**config.mk**
```make
export PLATFORM = asap7
export DESIGN_NAME = line_follower_pwm_ctrl
export DESIGN_NICKNAME = d
export VERILOG_FILES = /design/src/rtl/line_follower_pwm_ctrl.sv
export SDC_FILE = /design/constraint.sdc
export NUM_CORES = 1
export LEC_CHECK = 0
export BUFFER_PORTS_ARGS = -buffer_cell BUFx4_ASAP7_75t_R
export CAP_MARGIN = 20
export CELL_PAD_IN_SITES_DETAIL_PLACEMENT = 0
export CELL_PAD_IN_SITES_GLOBAL_PLACEMENT = 1
export CORE_MARGIN = 1.2
export CORE_UTILIZATION = 43
export CORNER = BC
export DETAILED_ROUTE_END_ITERATION = 8
export HOLD_SLACK_MARGIN = 10.0
export PLACE_DENSITY_LB_ADDON = 0.1
export SLEW_MARGIN = 40
export SYNTH_ARGS = -nofsm -noshare
export SYNTH_HDL_FRONTEND = slang
export SYNTH_SLANG_ARGS = --single-unit
```
**constraint.sdc**
```tcl
# times in ps, capacitances in fF
create_clock -name clk -period 220 [get_ports clk]
set_input_delay 55 -clock clk [delete_from_list [all_inputs] [get_ports clk]]
set_output_delay 55 -clock clk [all_outputs]
set_load 10 [all_outputs]
```
**src/rtl/line_follower_pwm_ctrl.sv**
```systemverilog
// line_follower_pwm_ctrl
//   Line-follower motor controller. Three raw line sensors are debounced per
//   bit and mapped to a steering target. A six-state steering FSM turns that
//   target into a per-motor direction command (fwd/rev/off) and a duty
//   cycle. Each motor output gets a PWM gate and a reversal dead time before
//   it is registered. There are no handshakes: all inputs are sampled every
//   clock and all outputs are valid every clock.
//
// Ports
//   clk        clock
//   reset      synchronous, active-high reset
//   enable     run request; low forces IDLE
//   sensors    {f,l,r} raw line sensors, 1 = line under sensor
//   duty_fwd   PWM duty used in FWD
//   duty_turn  PWM duty used in LEFT/RIGHT/SEARCH
//   motor_a    {fwd,rev} left motor pins, registered
//   motor_b    {fwd,rev} right motor pins, registered
//   state_o    current FSM state code
//   lost       set on entry to HALT, cleared in IDLE, registered
module line_follower_pwm_ctrl #(
    parameter int DUTY_W       = 8,
    parameter int PERIOD       = 250,
    parameter int DEBOUNCE     = 4,
    parameter int LOST_TIMEOUT = 1000,
    parameter int DEADTIME     = 8
) (
    input  logic              clk,
    input  logic              reset,
    input  logic              enable,
    input  logic [2:0]        sensors,
    input  logic [DUTY_W-1:0] duty_fwd,
    input  logic [DUTY_W-1:0] duty_turn,
    output logic [1:0]        motor_a,
    output logic [1:0]        motor_b,
    output logic [2:0]        state_o,
    output logic              lost
);

    // State codes
    localparam logic [2:0] S_IDLE   = 3'd0;
    localparam logic [2:0] S_FWD    = 3'd1;
    localparam logic [2:0] S_RIGHT  = 3'd2;
    localparam logic [2:0] S_LEFT   = 3'd3;
    localparam logic [2:0] S_SEARCH = 3'd4;
    localparam logic [2:0] S_HALT   = 3'd5;

    // Direction commands, laid out as the {fwd,rev} pin pair
    localparam logic [1:0] DIR_OFF = 2'b00;
    localparam logic [1:0] DIR_FWD = 2'b10;
    localparam logic [1:0] DIR_REV = 2'b01;

    localparam int DB_W = (DEBOUNCE > 1) ? $clog2(DEBOUNCE + 1) : 1;
    localparam int SR_W = (LOST_TIMEOUT > 1) ? $clog2(LOST_TIMEOUT + 1) : 1;
    localparam int DT_W = (DEADTIME > 1) ? $clog2(DEADTIME + 1) : 1;

    localparam logic [DB_W-1:0]   DB_LAST  = DB_W'(DEBOUNCE - 1);
    localparam logic [SR_W-1:0]   SR_LAST  = SR_W'(LOST_TIMEOUT - 1);
    localparam logic [DT_W-1:0]   DT_FULL  = DT_W'(DEADTIME);
    localparam logic [DUTY_W-1:0] PWM_LAST = DUTY_W'(PERIOD - 1);

    // ------------------------------------------------------------------
    // Registers
    // ------------------------------------------------------------------
    logic [2:0]            state_q, state_d;
    logic [2:0]            deb_q, deb_d;
    logic [2:0][DB_W-1:0]  db_cnt_q, db_cnt_d;
    logic [DUTY_W-1:0]     pwm_cnt_q, pwm_cnt_d;
    logic [SR_W-1:0]       search_q, search_d;
    logic                  last_left_q, last_left_d;   // 0 = RIGHT, 1 = LEFT
    logic                  lost_q, lost_d;
    // Index 0 = motor A (left), index 1 = motor B (right)
    logic [1:0][1:0]       prev_cmd_q, prev_cmd_d;     // command seen last cycle
    logic [1:0][1:0]       last_drv_q, last_drv_d;     // direction last actually driven
    logic [1:0][DT_W-1:0]  dt_cnt_q, dt_cnt_d;         // remaining dead cycles after this one
    logic [1:0][1:0]       pin_q, pin_d;

    // Combinational helpers
    logic [2:0]            target;
    logic [1:0][1:0]       cmd;
    logic [DUTY_W-1:0]     duty_sel;
    logic                  pwm_on;
    logic [1:0]            rev_start;
    logic [1:0][DT_W-1:0]  dt_rem;
    logic [1:0][1:0]       eff_dir;

    // ------------------------------------------------------------------
    // Sensor debounce: a bit flips only after DEBOUNCE consecutive samples
    // that disagree with the current debounced value.
    // ------------------------------------------------------------------
    always_comb begin
        deb_d    = deb_q;
        db_cnt_d = '0;
        for (int i = 0; i < 3; i++) begin
            if (sensors[i] == deb_q[i]) begin
                db_cnt_d[i] = '0;
            end else if (db_cnt_q[i] == DB_LAST) begin
                deb_d[i]    = sensors[i];
                db_cnt_d[i] = '0;
            end else begin
                db_cnt_d[i] = db_cnt_q[i] + DB_W'(1);
            end
        end
    end

    // Steering target from debounced {f,l,r}
    always_comb begin
        target = S_SEARCH;
        case (deb_q)
            3'b000:                    target = S_SEARCH;
            3'b100, 3'b011, 3'b111:    target = S_FWD;
            3'b010, 3'b110:            target = S_LEFT;
            3'b001, 3'b101:            target = S_RIGHT;
            default:                   target = S_SEARCH;
        endcase
    end

    // ------------------------------------------------------------------
    // Steering FSM
    // ------------------------------------------------------------------
    always_ff @(posedge clk) begin
        if (reset) begin
            state_q <= S_IDLE;
        end else begin
            state_q <= state_d;
        end
    end

    always_comb begin
        state_d = S_IDLE;
        if (!enable) begin
            state_d = S_IDLE;
        end else begin
            case (state_q)
                S_IDLE, S_FWD, S_LEFT, S_RIGHT: state_d = target;
                S_SEARCH: begin
                    if (target != S_SEARCH) begin
                        state_d = target;
                    end else if (search_q == SR_LAST) begin
                        state_d = S_HALT;
                    end else begin
                        state_d = S_SEARCH;
                    end
                end
                S_HALT:  state_d = S_HALT;
                default: state_d = S_IDLE;    // codes 6/7 recover
            endcase
        end
    end

    always_comb begin
        cmd      = '0;
        duty_sel = '0;
        case (state_q)
            S_FWD: begin
                cmd[0]   = DIR_FWD;
                cmd[1]   = DIR_FWD;
                duty_sel = duty_fwd;
            end
            S_LEFT: begin
                cmd[0]   = DIR_REV;
                cmd[1]   = DIR_FWD;
                duty_sel = duty_turn;
            end
            S_RIGHT: begin
                cmd[0]   = DIR_FWD;
                cmd[1]   = DIR_REV;
                duty_sel = duty_turn;
            end
            S_SEARCH: begin
                cmd[0]   = last_left_q ? DIR_REV : DIR_FWD;
                cmd[1]   = last_left_q ? DIR_FWD : DIR_REV;
                duty_sel = duty_turn;
            end
            default: begin
                cmd      = '0;
                duty_sel = '0;
            end
        endcase
    end

    // ------------------------------------------------------------------
    // Search timer, last turn, lost flag, PWM counter
    // ------------------------------------------------------------------
    always_comb begin
        search_d    = (state_q == S_SEARCH) ? search_q + SR_W'(1) : '0;
        last_left_d = last_left_q;
        if (state_d == S_LEFT) begin
            last_left_d = 1'b1;
        end else if (state_d == S_RIGHT) begin
            last_left_d = 1'b0;
        end
        lost_d = lost_q;
        if (state_d == S_HALT) begin
            lost_d = 1'b1;
        end else if (state_d == S_IDLE) begin
            lost_d = 1'b0;
        end
        pwm_cnt_d = (pwm_cnt_q == PWM_LAST) ? '0 : pwm_cnt_q + DUTY_W'(1);
    end

    // duty >= PERIOD keeps this high because the counter never exceeds PERIOD-1
    assign pwm_on = (pwm_cnt_q < duty_sel);

    // ------------------------------------------------------------------
    // Dead time. Outside a dead window a reversal is judged against last
    // cycle's command; inside one it is judged against the direction that
    // was driven before the window opened, so flipping back to the original
    // direction does not extend the window.
    // ------------------------------------------------------------------
    always_comb begin
        rev_start  = '0;
        dt_rem     = '0;
        eff_dir    = '0;
        dt_cnt_d   = '0;
        last_drv_d = last_drv_q;
        prev_cmd_d = cmd;
        pin_d      = '0;
        for (int m = 0; m < 2; m++) begin
            if (dt_cnt_q[m] != '0) begin
                rev_start[m] = (cmd[m] != prev_cmd_q[m]) && (cmd[m] != DIR_OFF) &&
                               (last_drv_q[m] != DIR_OFF) && (cmd[m] != last_drv_q[m]);
            end else begin
                rev_start[m] = (cmd[m] != prev_cmd_q[m]) && (cmd[m] != DIR_OFF) &&
                               (prev_cmd_q[m] != DIR_OFF);
            end
            dt_rem[m] = rev_start[m] ? DT_FULL : dt_cnt_q[m];
            if (dt_rem[m] != '0) begin
                eff_dir[m]  = DIR_OFF;
                dt_cnt_d[m] = dt_rem[m] - DT_W'(1);
            end else begin
                eff_dir[m]    = cmd[m];
                dt_cnt_d[m]   = '0;
                last_drv_d[m] = cmd[m];
            end
            pin_d[m] = eff_dir[m] & {2{pwm_on}};
        end
    end

    // ------------------------------------------------------------------
    // Datapath registers
    // ------------------------------------------------------------------
    always_ff @(posedge clk) begin
        if (reset) begin
            deb_q       <= '0;
            db_cnt_q    <= '0;
            pwm_cnt_q   <= '0;
            search_q    <= '0;
            last_left_q <= 1'b0;
            lost_q      <= 1'b0;
            prev_cmd_q  <= '0;
            last_drv_q  <= '0;
            dt_cnt_q    <= '0;
            pin_q       <= '0;
        end else begin
            deb_q       <= deb_d;
            db_cnt_q    <= db_cnt_d;
            pwm_cnt_q   <= pwm_cnt_d;
            search_q    <= search_d;
            last_left_q <= last_left_d;
            lost_q      <= lost_d;
            prev_cmd_q  <= prev_cmd_d;
            last_drv_q  <= last_drv_d;
            dt_cnt_q    <= dt_cnt_d;
            pin_q       <= pin_d;
        end
    end

    assign motor_a = pin_q[0];
    assign motor_b = pin_q[1];
    assign state_o = state_q;
    assign lost    = lost_q;

endmodule

```
# After elaboration in Yosys (flattened, before gate mapping)
# Memory sizes are Yosys's and may differ from the RTL's.
# Cells that the tools add are included.
[word_totals]
rom_bits = 24
n_memories = 1
elab_cells = 109
inputBits = 22
reg_bits = 55
[mem_list]
columns = ["name", "words", "word_bits", "read_ports", "rd_clocked_by_memory_dff", "write_ports", "line", "rtl"]
rows = [
  ["(name not given)", 8, 3, 1, 0, 0, "108", "case (deb_q)"],
]
[op_classes]
n_reduce_logical = 34
n_bitwise = 8
n_eq_ne = 21
muxes = 18
magnitude_cmp = 1
n_addsub = 7
[ops]
columns = ["cell", "n"]
rows = [
  ["equality test 3 x 2 -> 1 bit (second input constant)", 7],
  ["one-hot mux 4 bit (4 select lines)", 1],
  ["one-hot mux 8 bit (2 select lines)", 1],
  ["nonzero test 2 bit", 8],
  ["nonzero test 4 bit", 4],
  ["OR reduction 3 bit", 4],
  ["adder 10 x 1 -> 10 bit (second input constant)", 1],
  ["equality test 10 bit (second input constant)", 1],
  ["adder 3 x 1 -> 3 bit (second input constant)", 3],
  ["equality test 3 bit (second input constant)", 3],
  ["one-hot mux 3 bit (3 select lines)", 1],
  ["adder 8 x 1 -> 8 bit (second input constant)", 1],
  ["equality test 8 bit (second input constant)", 1],
  ["logical AND 1 bit", 8],
  ["less-than comparator 8 bit", 1],
  ["two-way mux 2 bit", 4],
  ["two-way mux 4 bit", 2],
  ["!= test 2 bit", 4],
  ["OR reduction 2 bit", 4],
  ["subtractor 4 x 1 -> 4 bit (second input constant)", 2],
  ["two-way mux 1 bit", 7],
  ["zero test 3 bit", 2],
  ["two-way mux 3 bit", 2],
  ["inverter 1 bit", 6],
  ["other kinds (6)", 11],
]

# Depth between registers and ports, before layout
# Gate-level depths: netlist (run 1).
[logic_depth]
ltp_word = 11
depth_mapped = 9

# Worst setup path after synthesis (run 1)
# OpenSTA, ideal clock, no wires.
[synth_timing]
kind = "flip-flop to flip-flop"
from = "register search_q[0]"
to = "register search_q[9]"
path_buffers = 0
arrival_time_ps = 208.1
synth_period_minus_slack_ps = 223.2
setup_ps = 15.0
path_stages_with_launch = 8
slack_ps = -3.2
cell_sequence = "DFFHQNx1 -> OR3x1 -> OR2x2 -> OR3x1 -> OR3x1 -> OR2x2 -> XOR2x2 -> AND2x2"
[synth_via]
elab_chain_len = 1
[synth_lines]
columns = ["element", "line", "rtl"]
rows = [
  ["start: declaration", "68", "logic [SR_W-1:0] search_q, search_d;"],
  ["start signal: assignment", "258", "search_q <= search_d;"],
  ["adder 10 x 1 -> 10 bit", "185", "search_d = (state_q == S_SEARCH) ? search_q + SR_W'(1) : '0;"],
]
# No other way between the ends.
# A chain may end at the register's enable or synchronous reset.

# Worst setup path after layout (run 1)
[layout_timing]
from = "register state_q[1], in the netlist state_o[1]"
to = "register pin_q, in the netlist motor_a[1]"
[layout_via]
elab_chain_len = 11
word_cells_on_any_way = 20
classes_between = "order compare (1); eq/ne (6); mux (5); bitwise (1); reduce/logical (7)"
[layout_lines]
columns = ["element", "line", "rtl"]
rows = [
  ["start: declaration", "64", "logic [2:0] state_q, state_d;"],
  ["start signal: assignment", "124", "state_q <= state_d;"],
  ["equality test 3 bit, or another cell as far along", "153", "case (state_q)"],
  ["one-hot mux 4 bit (4 select lines)", "153", ""],
  ["!= test 2 bit or nonzero test 2 bit (tied branches)", "220, 223", ""],
  ["logical AND 1 bit", "220, 223", ""],
  ["logical AND 1 bit", "220", "rev_start[m] = (cmd[m] != prev_cmd_q[m]) && (cmd[m] != DIR_OFF) &&"],
  ["logical AND 1 bit", "221", "(last_drv_q[m] != DIR_OFF) && (cmd[m] != last_drv_q[m]);"],
  ["two-way mux 1 bit", "219", "if (dt_cnt_q[m] != '0) begin"],
  ["two-way mux 4 bit", "226", "dt_rem[m] = rev_start[m] ? DT_FULL : dt_cnt_q[m];"],
  ["nonzero test 4 bit", "227", "if (dt_rem[m] != '0) begin"],
  ["two-way mux 2 bit", "227", ""],
  ["AND 2 bit (*)", "235", "pin_d[m] = eff_dir[m] & {2{pwm_on}};"],
  ["end signal: assignment", "264", "pin_q <= pin_d;"],
  ["end: declaration", "75", "logic [1:0][1:0] pin_q, pin_d;"],
]
# Every way passes the cells marked *; elsewhere a longest branch is shown, timed or not.

==> results_dict.tcl, run 1 <==
set metrics [dict create \
    synth_seq_cells 55 \
    worstPathRequired_ps 265 \
    power.density_nw_per_um2 18100 \
    leakage_nw 35.4 \
    startpoint_type "flip-flop" \
    crit_path_end_kind "flip-flop" \
    hpwl_um 578 \
    ant_nets 0 \
    synth_top_area_share 0.375 \
    clk_pin_slew_worst_paths_ps 38 \
    synth_area_um2 42.8 \
    synth.yosys.seq_area_share 0.375 \
    coreArea_um2 96.1 \
    syn-mean-instance-area_um2 0.130 \
    maxCapViolCount 0 \
    diodes 0 \
    cp_max_fo 4 \
    firstDrtPassIters 3 \
    die_w_um 12.4 \
    synthArstFlopShare 0 \
    place_area_um2 49.1 \
    clkSinkCount 55 \
    rsz0062_at_grt "true" \
    rows 36 \
    start_util 0.445 \
    synth_nets 350 \
    regArea_um2 16.1 \
    report.power.total_w 0.000913 \
    cts_root_buf "BUFx2" \
    vias 2986 \
    cts_tree "built" \
    synthTopCellsByArea "DFFHQNx1, AND3x1, NAND2x1" \
    drc 0 \
    globalplace.congestion 0.544 \
    grt_overflow 0 \
    track_usage 0.0612 \
    maxSlewViolCount 0 \
    vias_per_cell 6.53 \
    status "complete, but fails checks" \
    die-height_um 12.4 \
    synth_flop_cell "DFFHQNx1" \
    insertion_delay_ps 44 \
    clock.fmax_mhz 4510 \
    grt_pass1_wl_um 1240 \
    setup_ws_ps -1.49 \
    cp_data_arrival_time_ps 267 \
    synthTopCellsByCount "DFFHQNx1, AND3x1, INVx1" \
    cts_hold_buffers 0 \
    synth.most_common_cell "DFFHQNx1" \
    hold_viol_final 0 \
    first_iter_violations 42 \
    slew-limit-headroom 0.835 \
    syn_to_final_growth_pct 17.7 \
    portBuffers 29 \
    multi_input_area_um2 23.9 \
    cp_slowest_cell "DFFHQNx2" \
    hold_class "input pin to flip-flop" \
    yosysTopAreaCell "DFFHQNx1" \
    tightest_slew_ps 52.7 \
    clockBufferDepth 2 \
    stdcell_area_um2 50.3 \
    routedWlPerCell_um 1.66 \
    violations "negative setup slack" \
    min_period_over_period 1.01 \
    path_cells "BUFx3 > BUFx3 > AND4x1 > OR4x1 > MAJx2 > OR3x1 > OA211x2 > AND4x2" \
    nets 407 \
    io_pins 30 \
    wl_um 760 \
    nFillCells 497 \
    min_period_ps 221 \
    critical_path_class "flip-flop to flip-flop" \
    drive_above_1_share 0.400 \
    critPathMostFrequentCell "BUFx3" \
    htree_levels 2 \
    ir_drop_mv 6.99 \
    grt_max_degree 17 \
    grt_pass1_vias 2786 \
    final-setup-viol-count 8 \
    synth_cell_types 39 \
    synthCells 328 \
    skew_ps 4.69 \
    die-area_um2 153 \
    yosysWarnings 1 \
    numCtsBuffers 5 \
    max_stage_delay_ps 57 \
]
[layout make-up]
type	instances	area share
Sequential cell	55	0.319
Tap cell	72	0.0417
Clock buffer	6	0.00956
Inverter	31	0.0293
Timing Repair Buffer	63	0.123
Multi-Input combinational cell	229	0.475
Clock inverter	1	0.00232
[placed cells by master (no fill, tap or decap), types with 11 or more instances in the layout]
| master | n |
|---|---|
| AND2x2 | 19 |
| AND3x1 | 44 |
| BUFx3 | 29 |
| BUFx4 | 28 |
| DFFHQNx1 | 54 |
| INVx1 | 28 |
| NAND2x1 | 24 |
| NOR2x1 | 11 |
| OA211x2 | 11 |
| OA21x2 | 12 |
| OR3x1 | 21 |
[critical path: cells and delay by family, from the launching register on]
family                     cells  cell delay [ps]
AOI/OAI and AO/OA              1               29
adders and majority gates      1               22
DFF                            1               57
buffers and inverters          2               35
and+or+nand+nor                4               80
[timing repair]
| action | 4_1_cts | 5_1_grt |
|---|---|---|
| setup endpoints to repair | 10 | 14 |
| setup buffers | 4 | 1 |
| pin swaps | 2 | 1 |
| gates resized for setup | 2 | 2 |
[through the flow]
stage / cells / util / setup WS, ps / hold slack [ps] / setup TNS (ps)
after floorplan: 328 / - / 0.321 / 39.8 / 0
after global placement: 445 / 0.512 / -5.77 / 40.8 / -30.1
after detailed placement: 445 / 0.512 / -5.64 / 41.6 / -33.4
after CTS: 456 / 0.522 / -1.60 / 34.1 / -6.67
after global routing: 457 / 0.524 / -5.08 / 32.0 / -41.8
final: 457 / 0.524 / -1.49 / 34.7 / -5.07
[report_power, final]
part / internal [W] / switching [W]
clock: 0.0000471 / 0.000122
combinational: 0.000153 / 0.000142
sequential: 0.000427 / 0.0000224
[metal layers]
metal  routed length (µm)  track usage  vias up
M1                      -            -     1251
M2                    331        0.144     1639
M3                    358        0.119       80
M4                     52       0.0186       16
M5                     18       0.0157        0
M6                      0            0        0
M7                      0            0        -
[cell families after synthesis]
| family | synth area share |
|---|---|
| flip-flops | 0.375 |
| AO/OA/AOI/OAI | 0.176 |
| adder cells (fa/ha/maj) | 0.00614 |
| XOR/XNOR | 0.0569 |
| AND/OR/NAND/NOR | 0.319 |
| buffers and inverters | 0.0668 |
[path summary, 6_finish.rpt]
path	from	endpoint	cells after the start	slack, ps
hold reg to reg	db_cnt_q[8]	db_cnt_q[8]	2	43
setup / recovery	state_o[1]	motor_a[1]	8	-1
hold / removal	sensors[2]	deb_q[2]	2	35
setup reg to reg	state_o[1]	motor_a[1]	8	-1
[sequential cells by signal, summed over array words and instances, names as in the netlist]
name / cells
state_o: 3
lost: 1
dt_cnt_q: 8
last_left_q: 1
motor_a: 2
deb_q: 3
motor_b: 2
prev_cmd_q: 4
db_cnt_q: 9
pwm_cnt_q: 8
search_q: 10
last_drv_q: 4
Note: power is estimated with default switching activity, not from simulation.
==> inputs of run 2 (changes only) <==
==> constraint.sdc (replaced) <==
# times in ps, capacitances in fF
create_clock -name clk -period 220 [get_ports clk]
set_input_delay 66 -clock clk [delete_from_list [all_inputs] [get_ports clk]]
set_output_delay 66 -clock clk [all_outputs]
set_load 10 [all_outputs]
==> run 2 against run 1 <==
The flow still finishes with violations (negative setup slack). Flip-flop and latch count did not move. Worst setup slack lost 0.36 ps. Sequential share of layout area down 0.56 points. Largest cell class unchanged. Clock power grew 37%.
==> results_dict.tcl, run 2 (synthesis gave the netlist of run 1 again) <==
set metrics [dict create \
    coreArea_um2 96.1 \
    firstDrtPassIters 2 \
    hold-worst-slack_ps 42.9 \
    grt_overflow 0 \
    cp_max_fo 6 \
    seqPwrFrac 0.459 \
    drc 0 \
    portBuffers 29 \
    htree_levels 2 \
    drive_above_1_share 0.408 \
    hold_class "flip-flop to flip-flop" \
    die_w_um 12.4 \
    final_cell_mix "DFFHQNx1, AND3x1, INVx1" \
    cts_root_buf "BUFx2" \
    ant_nets 0 \
    nets 408 \
    cp_data_arrival_time_ps 257 \
    grt_max_degree 18 \
    multi_input_area_um2 23.9 \
    routedWlPerCell_um 1.62 \
    ir_drop_mv 6.55 \
    cts_tree "built" \
    rows 36 \
    worstPathRequired_ps 256 \
    netSwitchingPower_w 0.000294 \
    vias_per_cell 6.46 \
    combPwrFrac 0.303 \
    crit_path_end_kind "flip-flop" \
    power_frac_clock 0.238 \
    final_util 0.534 \
    top_regs "search_q (10), db_cnt_q (9)" \
    switching_share 0.300 \
    final-setup-viol-count 8 \
    power.density_nw_per_um2 19100 \
    grt_pass1_vias 2832 \
    dp.cells 447 \
    status "complete, but fails checks" \
    largest_reg_flops 10 \
    slew-limit-headroom 0.842 \
    syn_to_final_growth_pct 19.9 \
    p_int_w 0.000684 \
    hpwl_um 572 \
    io_pins 30 \
    rsz0062_at_grt "true" \
    track_usage 0.0611 \
    final_common_cell "DFFHQNx1" \
    clockBufferDepth 2 \
    violations "negative setup slack" \
    grt_pass1_wl_um 1250 \
    nFillCells 547 \
    skew_ps 5.14 \
    wl_um 745 \
    clock.fmax_mhz 4510 \
    cts_hold_buffers 0 \
    highest_layer "M5" \
    maxCapViolCount 0 \
    hold_viol_final 0 \
    die-height_um 12.4 \
    diodes 0 \
    regArea_um2 16.1 \
    globalplace.congestion 0.548 \
    critical_path_class "flip-flop to flip-flop" \
    leakage_nw 36.8 \
    dr_wl_m3_um 355 \
    start_util 0.445 \
    maxSlewViolCount 0 \
    vias 2964 \
    tightest_slew_ps 50.7 \
    report.power.total_w 0.000978 \
    regToRegSetupSlack_ps -2 \
    drt-m2-wl_um 320 \
    insertion_delay_ps 45 \
    clk_pin_slew_worst_paths_ps 39 \
    startpoint_type "flip-flop" \
    fin_cells 459 \
    min_period_ps 222 \
    min_period_over_period 1.01 \
    dr_wl_m4_um 53 \
    clkSinkCount 55 \
    numCtsBuffers 5 \
    regMostFlops "search_q" \
    setup_ws_ps -1.85 \
    first_iter_violations 29 \
    die-area_um2 153 \
]
==> run 2: metal layers <==
| layer | vias up | global-route usage |
|---|---|---|
| M1 | 1255 | - |
| M2 | 1586 | 0.140 |
| M3 | 106 | 0.122 |
| M4 | 17 | 0.0183 |
| M5 | 0 | 0.0159 |
| M6 | 0 | 0 |
| M7 | - | 0 |
==> run 2: power by group through the flow <==
stage / Combinational (W) / Clock (W) / Sequential, W
after floorplan: 0.000237 / 0 / 0.000465
after global placement: 0.000295 / 0 / 0.000464
after detailed placement: 0.000295 / 0 / 0.000464
after CTS: 0.000298 / 0.000235 / 0.000449
after global routing: 0.000311 / 0.000245 / 0.000452
final: 0.000296 / 0.000232 / 0.000449
==> run 2: worst paths after layout <==
check | cells past startpoint | start | end
setup reg to reg | 8 | state_o[1] | last_drv_q[3]
hold / removal | 2 | db_cnt_q[8] | db_cnt_q[8]
hold reg to reg | 2 | db_cnt_q[8] | db_cnt_q[8]
setup / recovery | 8 | state_o[1] | last_drv_q[3]
==> run 2: through the flow <==
stage | worst slack, ps | setup TNS, ps | cell area [µm²]
after floorplan | 0.321 | 0 | 42.8
after global placement | -16.6 | -79.7 | 49.4
after detailed placement | -16.7 | -93.5 | 49.4
after CTS | -1.76 | -7.21 | 50.9
after global routing | -7.22 | -76.9 | 51.3
final | -1.85 | -9.33 | 51.3
==> run 2: final cells by class <==
| cell class | instances | area share |
|---|---|---|
| Multi-Input combinational cell | 229 | 0.467 |
| Sequential cell | 55 | 0.313 |
| Tap cell | 72 | 0.0410 |
| Inverter | 31 | 0.0290 |
| Timing Repair Buffer | 64 | 0.130 |
| Clock inverter | 1 | 0.00228 |
| Clock buffer | 7 | 0.0171 |
==> run 2: repair_timing <==
| action | in CTS | in global routing |
|---|---|---|
| setup endpoints to repair | 18 | 18 |
| pin swaps | 7 | 13 |
| setup buffers | 3 | 1 |
| gates resized for setup | 10 | 7 |
| cloned | 0 | 0 |
==> run 2: critical path: stages, from the launching register on <==
cell and delay (ps):
DFFHQNx2 59, BUFx6f 19, XNOR2x1 14, AO32x1 22, AO32x1 21, AND2x2 14, OR4x2 36, NAND2x1 13
AO21x1 14
==> inputs of run 3 (changes only) <==
Settings changed: CORE_UTILIZATION 43 to 47.
Clock period 220 ps to 240 ps, I/O delays scaled along.
==> run 3 against run 2 <==
The flow now finishes without violations. Count of clock-buffer cells in the layout did not move. Register-to-register slack better by 12 ps. Combinational power decreased by 14%. Die area shrank 6.9%. Sequential power down 7.8%. Utilization up 2.1 points. Global-route usage up 0.18 points. Critical path type is now flip-flop to output port. Largest cell class unchanged.
==> results_dict.tcl, run 3 (synthesis gave the netlist of run 1 again) <==
set metrics [dict create \
    final_common_cell "DFFHQNx1" \
    cp_top_family "buffers and inverters" \
    leakage_nw 32.3 \
    holdPathEnd "db_cnt_q[8]" \
    cp_slowest_cell "DFFHQNx1" \
    hold_class "flip-flop to flip-flop" \
    numCtsBuffers 5 \
    slew-limit-headroom 0.836 \
    crit_path_end_kind "output port" \
    cts_tree "built" \
    multi_input_area_um2 23.9 \
    syn_to_final_growth_pct 12.6 \
    worst-path-buf-inv 3 \
    grt_pass1_wl_um 1180 \
    insertion_delay_ps 43 \
    cp_data_arrival_time_ps 158 \
    routedWlPerCell_um 1.64 \
    final-setup-viol-count 0 \
    die-area_um2 143 \
    min_period_over_period 0.958 \
    path_cells "BUFx6f > INVx6 > BUFx4" \
    regArea_um2 16.1 \
    netSwitchingPower_w 0.000257 \
    drc 0 \
    critical_path_class "flip-flop to output port" \
    die-height_um 11.9 \
    diodes 0 \
    r2r_end "motor_a[1]" \
    first_iter_violations 48 \
    worstPathRequired_ps 168 \
    cp_max_fo 16 \
    reg2reg_depth 8 \
    grt_max_degree 18 \
    hold_viol_final 0 \
    top_regs "search_q (10), db_cnt_q (9)" \
    maxSlewViolCount 0 \
    status "complete, no violations" \
    tightest_slew_ps 52.5 \
    regToRegSetupSlack_ps 11 \
    coreArea_um2 86.8 \
    startpoint_type "flip-flop" \
    clk_pin_slew_worst_paths_ps 36 \
    switching_share 0.311 \
    regMostFlops "search_q" \
    nets 385 \
    min_period_ps 230 \
    power_frac_clock 0.191 \
    clockBufferDepth 2 \
    vias_per_cell 6.47 \
    min_from "db_cnt_q[8]" \
    ant_nets 0 \
    die_w_um 11.9 \
    final_cell_mix "DFFHQNx1, AND3x1, BUFx4" \
    clkSinkCount 55 \
    largest_reg_flops 10 \
    maxCapViolCount 0 \
    track_usage 0.0629 \
    max_stage_delay_ps 45 \
    start_util 0.493 \
    min_path_cells 2 \
    cts_root_buf "BUFx2" \
    grt_overflow 0 \
    p_int_w 0.000569 \
    final_util 0.555 \
    grt_pass1_vias 2704 \
    hpwl_um 529 \
    io_pins 30 \
    ir_drop_mv 4.16 \
    worstReg2RegStart "state_o[2]" \
    wl_um 708 \
    drive_above_1_share 0.363 \
    firstDrtPassIters 3 \
    portBuffers 29 \
    htree_levels 2 \
    rows 34 \
    rsz0062_at_grt "false" \
    vias 2795 \
    combPwrFrac 0.308 \
    globalplace.congestion 0.536 \
    seqPwrFrac 0.501 \
    skew_ps 4.38 \
    clock.fmax_mhz 4350 \
    power.density_nw_per_um2 17100 \
    nFillCells 479 \
    tns_ps 0 \
]
## run 3: cell count changes in the layout (fill, tap and decap cells not counted), sizes merged
cell and change:
BUF -23
## run 3: how the worst max path moves through the flow
stage	start	endpoint	depth (start not counted)	slack, ps
4_1_cts	state_o[0]	state_o[0]	2	4
3_3_place_gp	duty_fwd[0]	motor_a[0]	8	-2
6_report	state_o[2]	state_o[2]	3	10
2_1_floorplan	search_q[0]	search_q[9]	7	17
5_1_grt	state_o[0]	state_o[0]	2	2
3_5_place_dp	duty_fwd[0]	motor_a[0]	8	-3
## run 3: metrics by stage
stage	std cells	hold slack, ps	power [W]	cell area [µm²]	worst slack, ps
after floorplan	328	39.8	0.000643	42.8	16.8
after global placement	422	40.9	0.000682	47.3	-2.12
after detailed placement	422	41.3	0.000682	47.3	-2.51
after CTS	430	42.7	0.000831	48.0	4.40
after global routing	432	44.9	0.000852	48.2	2.13
final	432	42.8	0.000826	48.2	10.1
## run 3: layout make-up
cell class                 instances  share of cell area
multi-input combinational        229               0.496
tap                               68              0.0412
sequential                        55               0.333
timing repair buffer              41              0.0857
clock inverter                     1             0.00212
clock buffer                       7              0.0115
inverter                          31              0.0306
## run 3: routing by layer
layer  vias up  global-route usage  routed length (µm)
M5           0              0.0157                  15
M4          13              0.0206                  57
M6           0                   0                   0
M2        1486               0.145                 305
M3          88               0.125                 329
M1        1208                   -                   -
M7           -                   0                   0
## run 3: power groups by stage
stage          clock network [W]  registers (W)  logic, W
3_5_place_dp                   0       0.000428  0.000254
5_1_grt                 0.000170       0.000416  0.000266
4_1_cts                 0.000162       0.000414  0.000255
3_3_place_gp                   0       0.000428  0.000254
6_report                0.000157       0.000414  0.000254
2_1_floorplan                  0       0.000426  0.000217
## run 3: worst reg2reg max path, delay by kind of cell (launching register included)
family / cells / stage delay (ps)
compound gates: 2 / 44
simple gates: 3 / 59
buf+inv: 2 / 48
fa+ha+maj: 1 / 23
flops: 1 / 46
## run 3: repair_timing
action | 4_1_cts | 5_1_grt
hold buffers | 0 | 0
endpoints found under the setup margin | 0 | 4
setup buffers | 0 | 2
resized for setup | 0 | 1
